### src/rtl/regfile_write_queue.sv
// rtl/regfile_write_queue.sv - writeback FIFO in front of the register file write port, with read bypass
module regfile_write_queue #(
    parameter int DEPTH  = 4,
    parameter int DATA_W = 32,
    parameter int ADDR_W = 5
) (
    input  logic                       clk,
    input  logic                       r,
    input  logic                       in_valid,
    output logic                       in_ready,
    input  logic [ADDR_W-1:0]          in_rd,
    input  logic [DATA_W-1:0]          in_data,
    input  logic                       drain_en,
    output logic                       rf_writeEn,
    output logic [ADDR_W-1:0]          rf_rd,
    output logic [DATA_W-1:0]          rf_dataIn,
    input  logic [ADDR_W-1:0]          rs1,
    input  logic [ADDR_W-1:0]          rs2,
    output logic                       hit1,
    output logic                       hit2,
    output logic [DATA_W-1:0]          fwd1,
    output logic [DATA_W-1:0]          fwd2,
    output logic [$clog2(DEPTH):0]     count
);
    localparam int PTR_W = $clog2(DEPTH);
    localparam int CNT_W = PTR_W + 1;

    logic [ADDR_W-1:0] rd_q   [DEPTH];
    logic [DATA_W-1:0] data_q [DEPTH];
    logic [DEPTH-1:0]  valid_q;
    logic [PTR_W-1:0]  head_q, tail_q;
    logic [CNT_W-1:0]  count_q, count_d;
    logic              push, pop, empty;

    assign empty      = (count_q == '0);
    // Ready depends only on registered occupancy so drain_en never reaches in_ready.
    assign in_ready   = (count_q != CNT_W'(DEPTH));
    assign rf_writeEn = !empty && drain_en;
    assign rf_rd      = empty ? '0 : rd_q[head_q];
    assign rf_dataIn  = empty ? '0 : data_q[head_q];
    assign count      = count_q;

    // Writes to x0 complete the handshake but never occupy a slot.
    assign push    = in_valid && in_ready && (in_rd != '0);
    assign pop     = rf_writeEn;
    assign count_d = count_q + CNT_W'(push) - CNT_W'(pop);

    // Pointer, occupancy and entry storage update; reset drops every queued write.
    always_ff @(posedge clk or negedge r) begin
        if (!r) begin
            head_q  <= '0;
            tail_q  <= '0;
            count_q <= '0;
            valid_q <= '0;
            for (int i = 0; i < DEPTH; i++) begin
                rd_q[i]   <= '0;
                data_q[i] <= '0;
            end
        end else begin
            count_q <= count_d;
            if (pop) begin
                valid_q[head_q] <= 1'b0;
                head_q          <= head_q + 1'b1;
            end
            if (push) begin
                rd_q[tail_q]    <= in_rd;
                data_q[tail_q]  <= in_data;
                valid_q[tail_q] <= 1'b1;
                tail_q          <= tail_q + 1'b1;
            end
        end
    end

    // Bypass lookup: walk oldest to youngest so the last match seen is the youngest.
    always_comb begin
        logic [PTR_W-1:0] idx;
        hit1 = 1'b0;
        hit2 = 1'b0;
        fwd1 = '0;
        fwd2 = '0;
        idx  = '0;
        for (int i = 0; i < DEPTH; i++) begin
            idx = head_q + PTR_W'(i);
            if (valid_q[idx] && rs1 != '0 && rd_q[idx] == rs1) begin
                hit1 = 1'b1;
                fwd1 = data_q[idx];
            end
            if (valid_q[idx] && rs2 != '0 && rd_q[idx] == rs2) begin
                hit2 = 1'b1;
                fwd2 = data_q[idx];
            end
        end
    end
endmodule

### config.mk
export PLATFORM = ihp-sg13g2
export DESIGN_NAME = regfile_write_queue
export DESIGN_NICKNAME = d
export VERILOG_FILES = /design/src/rtl/regfile_write_queue.sv
export SDC_FILE = /design/constraint.sdc
export NUM_CORES = 1
export LEC_CHECK = 0
export ABC_CLOCK_PERIOD_IN_PS = 4800
export BUFFER_PORTS_ARGS = -buffer_cell sg13g2_buf_2
export CAP_MARGIN = 20
export CORE_ASPECT_RATIO = 0.6
export CORE_MARGIN = 20
export CORE_UTILIZATION = 60
export DETAILED_ROUTE_END_ITERATION = 16
export PLACE_DENSITY = 0.9
export SYNTH_ARGS = -nofsm -noshare
export SYNTH_HDL_FRONTEND = slang
export SYNTH_SLANG_ARGS = --single-unit
### constraint.sdc
create_clock -name clk -period 4.8 [get_ports clk]
set_input_delay 0.72 -clock clk [delete_from_list [all_inputs] [get_ports clk]]
set_output_delay 0.72 -clock clk [all_outputs]
set_load 0.01 [all_outputs]
-- Word level (Yosys, flattened, before mapping)
Index checks and enable logic that the tools add are counted.
- bits in registers: 159
- bits of input ports: 51
- output and inout port bits: 108
- word-level logic and storage cells: 137
- add/subtract/negate cells: 6
- $lt $le $gt $ge: 13
- equality and inequality tests: 9
- mux-type cells: 62
- bitwise gates (word level): 8
- reductions and logical operators: 27
- operators by type and width (cell ; number):
    $mux W32 ; 18
    $bmux W32 S2 ; 4
    $bwmux W128 ; 1
    $demux W32 S2 ; 1
    $mux W5 ; 10
    $bmux W5 S2 ; 4
    $eq A5 B5 Y1 ; 8
    $logic_and A1 B1 Y1 ; 22
    $bwmux W20 ; 1
    $ge A3 B3 Y1 const B ; 5
    $lt A2 B3 Y1 const B ; 5
    $not A2 Y3 ; 5
    $reduce_bool A5 Y1 ; 3
    $mux W1 ; 14
    $demux W5 S2 ; 1
    $bmux W1 S2 ; 4
    $mux W4 ; 2
    $add A2 B1 Y2 const B ; 2
    $add A2 B2 Y2 const B ; 2
    $and A4 B4 Y4 ; 1
    $demux W1 S2 ; 2
    $ge A2 B1 Y1 const B ; 2
    $not A4 Y4 ; 1
    $or A4 B4 Y4 ; 1
    6 further kinds ; 6

-- Longest topological paths before layout
Gate-level depths: netlist (run 1).
- word-level depth: 10
- depth in mapped cells: 13
- depth with buffers taken out: 7

-- Worst setup path after synthesis (run 1)
Ideal clock, no wire load.
- kind: input-to-output
- from: in rs1[2]
- to: out fwd1[11]
- arrival time: 1.949 ns
- required time: 4.080 ns
- path slack: 2.131 ns
- cell stages on the path: 10
- path buffers: 4
- cell sequence: buf_2 -> or2_1 -> or4_1 -> buf_1 -> nand3_1 -> or2_1 -> buf_2 -> buf_1 -> mux2_1 -> a221oi_1
- cells in the longest elaborated chain, start to end: 7
- elaborated cells on any way between the ends: 17
- those cells by class: 4 x eq/ne; 4 x mux; 9 x reduce/logical
- RTL lines (what ; line ; source):
    start: declaration ; 17 ; input logic [ADDR_W-1:0] rs1,
    $reduce_bool A5 Y1 ; 84 ; if (valid_q[idx] && rs1 != '0 && rd_q[idx] == rs1) begin
    $logic_and A1 B1 Y1 (2 in series) ; 84 ;
    $mux W32 (3 in series) ; 84 ;
    $mux W32 * ; 84 ;
    end: declaration ; 21 ; output logic [DATA_W-1:0] fwd1,
Every way passes the cells marked *; elsewhere a longest branch is shown, timed or not.

-- Final worst setup path (run 1)
- from: reg head_q[0]
- to: out fwd1[18]
- cells in the longest elaborated chain, start to end: 10
- elaborated cells on any way between the ends: 55
- those cells by class: 3 x add/sub; 4 x eq/ne; 36 x mux; 4 x bitwise; 8 x reduce/logical
- RTL lines (what ; line ; source):
    start: declaration ; 31 ; logic [PTR_W-1:0] head_q, tail_q;
    start signal: assignment ; 63 ; head_q <= head_q + 1'b1;
    $add A2 B1 Y2 / $not A2 Y3 (equally long branches) ; 83, 84, 86 ;
    $not A2 Y3 (implied by the code) / $bmux W5 S2 (equally long branches) ; 84, 86 ;
    $bmux W5 S2 / $mux W5 (equally long branches) ; 84 ;
    $mux W5 (implied by the code) ; 84 ;
    $mux W5 (implied by the code) / $eq A5 B5 Y1 (equally long branches) ; 84 ;
    $eq A5 B5 Y1 / $logic_and A1 B1 Y1 (equally long branches) ; 84 ;
    $logic_and A1 B1 Y1 / $mux W32 (equally long branches) ; 84 ;
    $mux W32 (2 in series) ; 84 ;
    $mux W32 * ; 84 ;
Every way passes the cells marked *; elsewhere a longest branch is shown, timed or not. The select of a mux whose other input is x is not followed.

==> results.txt, run 1 <==
----------------------------------------------------
[STA]
  Final Worst Setup Slack ... 910.0 ps
  Min Tclk post-route ... 3890 ps
  RSZ-0062 raised after global routing ... false
  Number of endpoints failing setup at the final stage ... 0
  Clock Skew ... 5.158 ps
  Number of hold violations in the final report ... 0
  Least-Margin Pin Slew ... 608.6 ps
  Crit share post-route ... 0.8104
  Setup TNS ... 0 ps
  Max-fanout violation count ... 1
  Number of slew-limit violations in the final report ... 0
  Max_slew headroom ... 0.7573
  FMAX ... 257.1 MHz

[Route]
  Count of routing violations after the opening detailed-route iteration ... 1,255
  Avg WL per Cell ... 35.40 um
  Total Metal3 wirelength after detailed routing ... 25.45 mm
  Total length of routed Metal4 wires ... 3.738 mm
  Routed wire length ... 55.26 mm
  Number of iterations in the first detailed-routing pass ... 8
  Drt drc ... 0
  Per-cell via count in the routed design ... 7.377
  Metal2 routed wirelength after detailed routing ... 25.75 mm
  Overall via count from detail_route ... 11,515
  DRT antenna net count ... 0

[Yosys]
  Synthesized netlist net count ... 1,397
  Yosys warning total ... 1
  Gate count after technology mapping ... 1,346
  Number of distinct standard cells referenced by the synthesized netlist ... 33
  Sequential area share after synthesis ... 0.3442
  Area of the mapped netlist ... 22,630 sq um
  Synthesis-stage register bit count ... 159
  Synth Area per Inst ... 16.81 sq um
  Primary FF master, synth ... sg13g2_dfrbpq_1

[Flow run]
  Number of violations of the max-capacitance limit ... 0

[Clock tree]
  Clock Tree Buf Depth ... 3
  Count of cells resized by post-cts repair ... 0
  TritonCTS clock tree ... done
  # H-tree levels ... 5
  Post-CTS Setup Repair Bufs ... 0
  Clock latency at the later pin of the worst-skew pair ... 380 ps
  Register clock-pin slew on the reported worst setup and hold paths ... 30 ps
  CTS Sinks ... 159
  TritonCTS Buffers ... 49
  Hold-fix buffers at CTS ... 0
  Library cell used as clock root buffer ... sg13g2_buf_8

[Critical path]
  Origin of the critical flop-to-flop path ... count[1]
  CP required ... 4080 ps
  Crit path to ... fwd1[18]
  Setup slack of the most critical reg-to-reg path ... 2590 ps
  FF-to-FF path depth ... 8
  Endpoint kind of the worst setup timing path ... output port
  Crit start category ... flip-flop
  End of the worst register-to-register path ... data_q[66]
  Maximum fanout count along the critical path ... 8
  Endpoint arrival time on the critical path ... 3170 ps
  Origin of the worst setup path ... head_q[0]
  Startpoint-to-endpoint class of the critical path ... reg2out

[Final layout]
  Final antenna diode count ... 0
  Nets ... 1,613
  Highest-count cells in the layout ignoring fill and taps ... sg13g2_mux2_1, sg13g2_buf_1, sg13g2_dfrbpq_1
  Most common library cell in the layout ignoring fill and taps ... sg13g2_mux2_1
  Layout Area Growth over Synthesis ... 10.81%
  Proportion of layout cells with a drive suffix above 1 ... 0.1358

[GRT]
  Largest net degree at the start of global routing ... 17
  Vias in the first global route ... 11,412
  GRT Total Usage ... 0.1280
  First-pass GRT wire length ... 83.39 mm
  Congestion Overflow GR ... 0
  Antenna violations before repair ... 0

[Placed design]
  # port buffers ... 158
  Placement-stage worst setup slack ... 1457 ps
  HPWL reported at the end of detailed placement ... 41.55 mm
  Global placement routability congestion ... 0.5729

[Run status]
  Violated checks ... fanout limit
  Outcome ... finished, violations left

[Floorplanning]
  Overall die height ... 190.4 um
  Floorplan row count ... 39
  DIE WIDTH ... 290.7 um
  I/O pin count ... 159
  Floorplan die area ... 55,360 sq um
  Number of tap cells inserted ... 0
  Core Box Area ... 36,940 sq um
  Initial core utilization ... 0.6127

[Power]
  Pwr/cell area ... 383.6 nW/um^2
  Reported leakage power ... 949.2 nW
  Largest voltage drop on the vdd net ... 7316 uV

[Hold path]
  Tightest Hold Check Type ... reg2reg

----------------------------------------------------
## how the worst min path moves through the flow
stage	startpoint	end	slack (ps)	cells past startpoint
6_report	tail_q[0]	tail_q[0]	300	1
5_1_grt	tail_q[0]	tail_q[0]	320	1
4_1_cts	tail_q[0]	tail_q[0]	300	1
3_5_place_dp	tail_q[0]	tail_q[0]	290	1
3_3_place_gp	tail_q[0]	tail_q[0]	290	1
2_1_floorplan	valid_q[1]	valid_q[1]	280	2
## registers in the layout, summed over array words and instances, names as in the netlist
register  count
data_q      128
rd_q         20
valid_q       4
count         3
head_q        2
tail_q        2
## routing by layer
metal / track usage / up-vias / part of all wire
Metal5: 0.0008637 / - / 0.0058
Metal4: 0.007547 / 41 / 0.068
Metal3: 0.2127 / 730 / 0.46
Metal2: 0.3012 / 5405 / 0.47
Metal1: - / 5339 / -
## critical path, cell delays in order, from the launching register on
cell and delay [ps]:
sg13g2_dfrbpq_1 330, sg13g2_buf_1 300, sg13g2_buf_1 240, sg13g2_mux4_1 210, sg13g2_xnor2_1 140, sg13g2_nand4_1 200, sg13g2_nor4_2 280, sg13g2_nor2_1 220
sg13g2_buf_1 230, sg13g2_buf_1 220, sg13g2_a221oi_1 270, sg13g2_buf_2 160
## cell type report
cell class	count	area (sq um)
clock buffers	49	1504
repair buffers	329	2674
multi-input cells	1008	13020
fillers	1647	11860
clock inverters	1	5.443
inverters	15	85.28
flip-flops and latches	159	7789
## stage by stage
step           total power, mW  hold WS (ps)  utilization  cells  area, sq um
3_5_place_dp             7.982         291.5       0.6380   1511        23570
6_report                 9.620         299.9       0.6789   1561        25080
5_1_grt                  10.05         317.4       0.6789   1561        25080
4_1_cts                  9.515         300.2       0.6789   1561        25080
2_1_floorplan            6.698         283.3            -   1346        22630
3_3_place_gp             7.784         289.0       0.6380   1511        23570
## cells by family after synthesis
family / share of synthesized area
and+or+nand+nor: 0.1300
muxes: 0.2958
DFF: 0.3442
xor gates and xnor gates: 0.02822
AOI/OAI and AO/OA: 0.1211
buffers and inverters: 0.08057
## cell usage after synthesis (15+ instances only)
cell type	number	area (sq um)
sg13g2_nand2_1	83	602.4
sg13g2_xnor2_1	30	435.5
sg13g2_mux4_1	20	762.0
sg13g2_buf_2	53	480.8
sg13g2_mux2_1	327	5933
sg13g2_and2_1	65	589.7
sg13g2_nor2_1	42	304.8
sg13g2_dfrbpq_1	159	7789
sg13g2_a221oi_1	30	435.5
sg13g2_nor3_1	32	290.3
sg13g2_buf_1	79	573.4
sg13g2_o21ai_1	158	1433
sg13g2_nand2b_1	33	299.4
sg13g2_a21oi_1	86	780.2
sg13g2_buf_4	15	217.7
sg13g2_or2_1	31	281.2
## report_power, final
group | internal, mW | total, mW | switching, mW
Combinational | 2.44 | 5.03 | 2.59
Sequential | 2.72 | 3.14 | 0.419
Clock | 0.989 | 1.46 | 0.468
Total | 6.14 | 9.62 | 3.47
No activity file was read; power rests on OpenSTA's default activity.
==> run 2: changes to the inputs <==
==> config.mk (replaced) <==
export PLATFORM = ihp-sg13g2
export DESIGN_NAME = regfile_write_queue
export DESIGN_NICKNAME = d
export VERILOG_FILES = /design/src/rtl/regfile_write_queue.sv
export SDC_FILE = /design/constraint.sdc
export NUM_CORES = 1
export LEC_CHECK = 0
export ABC_CLOCK_PERIOD_IN_PS = 3340
export BUFFER_PORTS_ARGS = -buffer_cell sg13g2_buf_2
export CAP_MARGIN = 20
export CORE_ASPECT_RATIO = 0.6
export CORE_MARGIN = 20
export CORE_UTILIZATION = 55
export DETAILED_ROUTE_END_ITERATION = 16
export PLACE_DENSITY = 0.88
export SYNTH_ARGS = -nofsm -noshare
export SYNTH_HDL_FRONTEND = slang
export SYNTH_SLANG_ARGS = --single-unit
==> constraint.sdc (replaced) <==
create_clock -name clk -period 3.34 [get_ports clk]
set_input_delay 0.501 -clock clk [delete_from_list [all_inputs] [get_ports clk]]
set_output_delay 0.501 -clock clk [all_outputs]
set_load 0.01 [all_outputs]
==> run 2 against run 1 <==
  * The flow still finishes with violations (fanout limit)
  * Sequential share of layout area down 0.23 points
  * Die area up 7.5%
  * Worst hold slack better by 5.7 ps
  * Sequential power up 44%
  * Global-route usage down 0.83 points
  * First-iteration DRC count down 27%
  * Register-to-register slack worse by 1300 ps
  * Setup slack worse by 790 ps
  * Critical path depth down 1
  * Total power up 44%
  * Sequential cell count unchanged
  * Largest power group unchanged
==> results.txt, run 2 (same netlist as run 1, synthesis figures left out) <==
----------------------------------------------------
[Floorplanning]
  Initial core utilization ... 0.5722 (-0.04053)
  Overall die height ... 197.1 um (+3.5%)
  Number of tap cells inserted ... 0 (unchanged)
  Floorplan die area ... 59,510 sq um (+7.5%)
  Core Box Area ... 39,550 sq um (+7.1%)
  I/O pin count ... 159 (unchanged)
  DIE WIDTH ... 301.9 um (+3.8%)
  Floorplan row count ... 40 (+2.6%)

[Placed design]
  # port buffers ... 158 (unchanged)
  HPWL reported at the end of detailed placement ... 43.67 mm (+5.1%)
  Area post-placement ... 23,680 sq um (+0.46%)
  Global placement routability congestion ... 0.5722 (-0.12%)
  Placement-stage worst setup slack ... 428.4 ps (-1029 ps)

[Run status]
  Outcome ... finished, violations left
  Violated checks ... fanout limit

[STA]
  Max-fanout violation count ... 1 (unchanged)
  RSZ-0062 raised after global routing ... false
  Final Worst Setup Slack ... 121.2 ps (-788.7 ps)
  Crit share post-route ... 0.9637
  Max_slew headroom ... 0.7806 (+0.02329)
  Least-Margin Pin Slew ... 550.2 ps (-58.41 ps)
  Number of endpoints failing setup at the final stage ... 0 (unchanged)
  Number of hold violations in the final report ... 0 (unchanged)
  Final-layout worst hold slack ... 305.6 ps (+5.730 ps)
  Number of slew-limit violations in the final report ... 0 (unchanged)
  Min Tclk post-route ... 3219 ps
  Clock Skew ... 6.993 ps (+1.835 ps)
  FMAX ... 310.7 MHz
  Setup TNS ... 0 ps (unchanged)

[Critical path]
  Startpoint-to-endpoint class of the critical path ... reg2out
  Maximum fanout count along the critical path ... 8 (unchanged)
  Endpoint kind of the worst setup timing path ... output port
  CP required ... 2840 ps (-1240 ps)
  Slowest cell on the critical path ... sg13g2_buf_1
  Most used cell, CP ... sg13g2_buf_1
  Origin of the worst setup path ... head_q[1]
  Crit start category ... flip-flop
  Origin of the critical flop-to-flop path ... count[1]
  Endpoint arrival time on the critical path ... 2720 ps (-450 ps)
  Slowest Stage Delay on Critical Path ... 270 ps (-60 ps)
  Crit-path cells ... buf_1 > mux4_1 > xor2_1 > nor4_2 > and4_1 > and2_1 > buf_1 > a221oi_1 > o21ai_1 > buf_2

[Final layout]
  Register name with the most flops ... data_q
  Highest-count cells in the layout ignoring fill and taps ... sg13g2_mux2_1, sg13g2_buf_2, sg13g2_buf_1
  Count of filler cells inserted in the layout ... 1,824 (+11%)
  Post-Layout Inst Area ... 25,270 sq um (+0.77%)
  Largest registers ... data_q (128), rd_q (20), valid_q (4)
  Proportion of layout cells with a drive suffix above 1 ... 0.1505 (+0.01467)
  Layout Area Growth over Synthesis ... 11.66%
  Layout Utilization ... 0.6389 (-0.04005)
  Most common library cell in the layout ignoring fill and taps ... sg13g2_mux2_1
  Flip-flop count of the largest register, all copies and words added ... 128 (unchanged)
  Nets ... 1,627 (+0.87%)
  Final antenna diode count ... 0 (unchanged)

[Route]
  Overall via count from detail_route ... 11,464 (-0.44%)
  Total Metal3 wirelength after detailed routing ... 26.46 mm (+4.0%)
  Metal2 routed wirelength after detailed routing ... 25.79 mm (+0.17%)
  Drt drc ... 0 (unchanged)
  Number of iterations in the first detailed-routing pass ... 5 (-3)
  Count of routing violations after the opening detailed-route iteration ... 920 (-27%)
  Total length of routed Metal4 wires ... 3.154 mm (-16%)
  Avg WL per Cell ... 35.45 um (+0.15%)
  Routed wire length ... 55.84 mm (+1.0%)
  Per-cell via count in the routed design ... 7.279 (-1.3%)
  DRT antenna net count ... 0 (unchanged)

[Clock tree]
  Hold-fix buffers at CTS ... 0 (unchanged)
  Clock latency at the later pin of the worst-skew pair ... 380 ps (about the same)
  Register clock-pin slew on the reported worst setup and hold paths ... 30 ps (about the same)
  CTS Sinks ... 159 (unchanged)
  Library cell used as clock root buffer ... sg13g2_buf_8
  Clock Tree Buf Depth ... 3 (unchanged)
  TritonCTS clock tree ... done
  TritonCTS Buffers ... 49 (unchanged)
  # H-tree levels ... 5 (unchanged)

[GRT]
  First-pass GRT wire length ... 84.19 mm (+0.96%)
  Antenna violations before repair ... 0 (unchanged)
  GRT Total Usage ... 0.1197 (-0.008270)
  Vias in the first global route ... 11,447 (+0.31%)
  Congestion Overflow GR ... 0 (unchanged)
  Largest net degree at the start of global routing ... 17 (unchanged)

[Power]
  Reported leakage power ... 1104 nW (+16%)
  Largest voltage drop on the vdd net ... 6540 uV (-11%)
  Pwr/cell area ... 549.6 nW/um^2 (+43%)

[Flow run]
  Number of violations of the max-capacitance limit ... 0 (unchanged)

[Hold path]
  Hold path startpoint ... tail_q[0]
  Tightest Hold Check Type ... reg2reg

----------------------------------------------------
[run 2: power breakdown]
part           total [mW]  internal [mW]  switching [mW]
registers            4.51           3.90           0.606
logic                7.29           3.55            3.74
clock network        2.09           1.42           0.669
[run 2: timing repair]
action | in CTS | in global routing
setup buffers | 0 | 4
endpoints found under the setup margin | 1 | 52
resized for setup | 1 | 16
pin swaps | 1 | 1
[run 2: cell type report]
type                    count  area, sq um  share of cell area
clock buffers              49         1504             0.05952
inverters                  15        85.28            0.003375
repair buffers            343         2847              0.1127
clock inverters             1        5.443           0.0002154
multi-input cells        1008        13040              0.5159
flip-flops and latches    159         7791              0.3083
[run 2: layer usage]
metal	track usage	share of wire
Metal5	0.002090	0.0077
Metal4	0.002802	0.056
Metal2	0.2723	0.46
Metal3	0.2075	0.47
[run 2: path summary, 6_finish.rpt]
| path | cells past startpoint | slack, ps | to |
|---|---|---|---|
| worst min-delay path | 1 | 310 | tail_q[0] |
| min in group asynchronous | 1 | 360 | data_q[117] |
| worst max register to register | 6 | 1240 | data_q[13] |
| worst max-delay path | 10 | 120 | fwd2[4] |
| max in group asynchronous | 5 | 1920 | data_q[66] |
| worst min register to register | 1 | 310 | tail_q[0] |
[run 2: worst max-delay path, delay by kind of cell (launching register included)]
family | cells | cell delay, ps
simple gates | 3 | 650
flops | 1 | 250
compound gates | 2 | 370
buf+inv | 3 | 680
xor+xnor | 1 | 130
mux | 1 | 260
[run 2: metrics by stage]
stage | std cells | total power, mW
floorplan | 1346 | 9.625
global placement | 1521 | 11.24
detailed placement | 1521 | 11.56
CTS | 1571 | 13.70
global route | 1575 | 14.53
finish | 1575 | 13.89
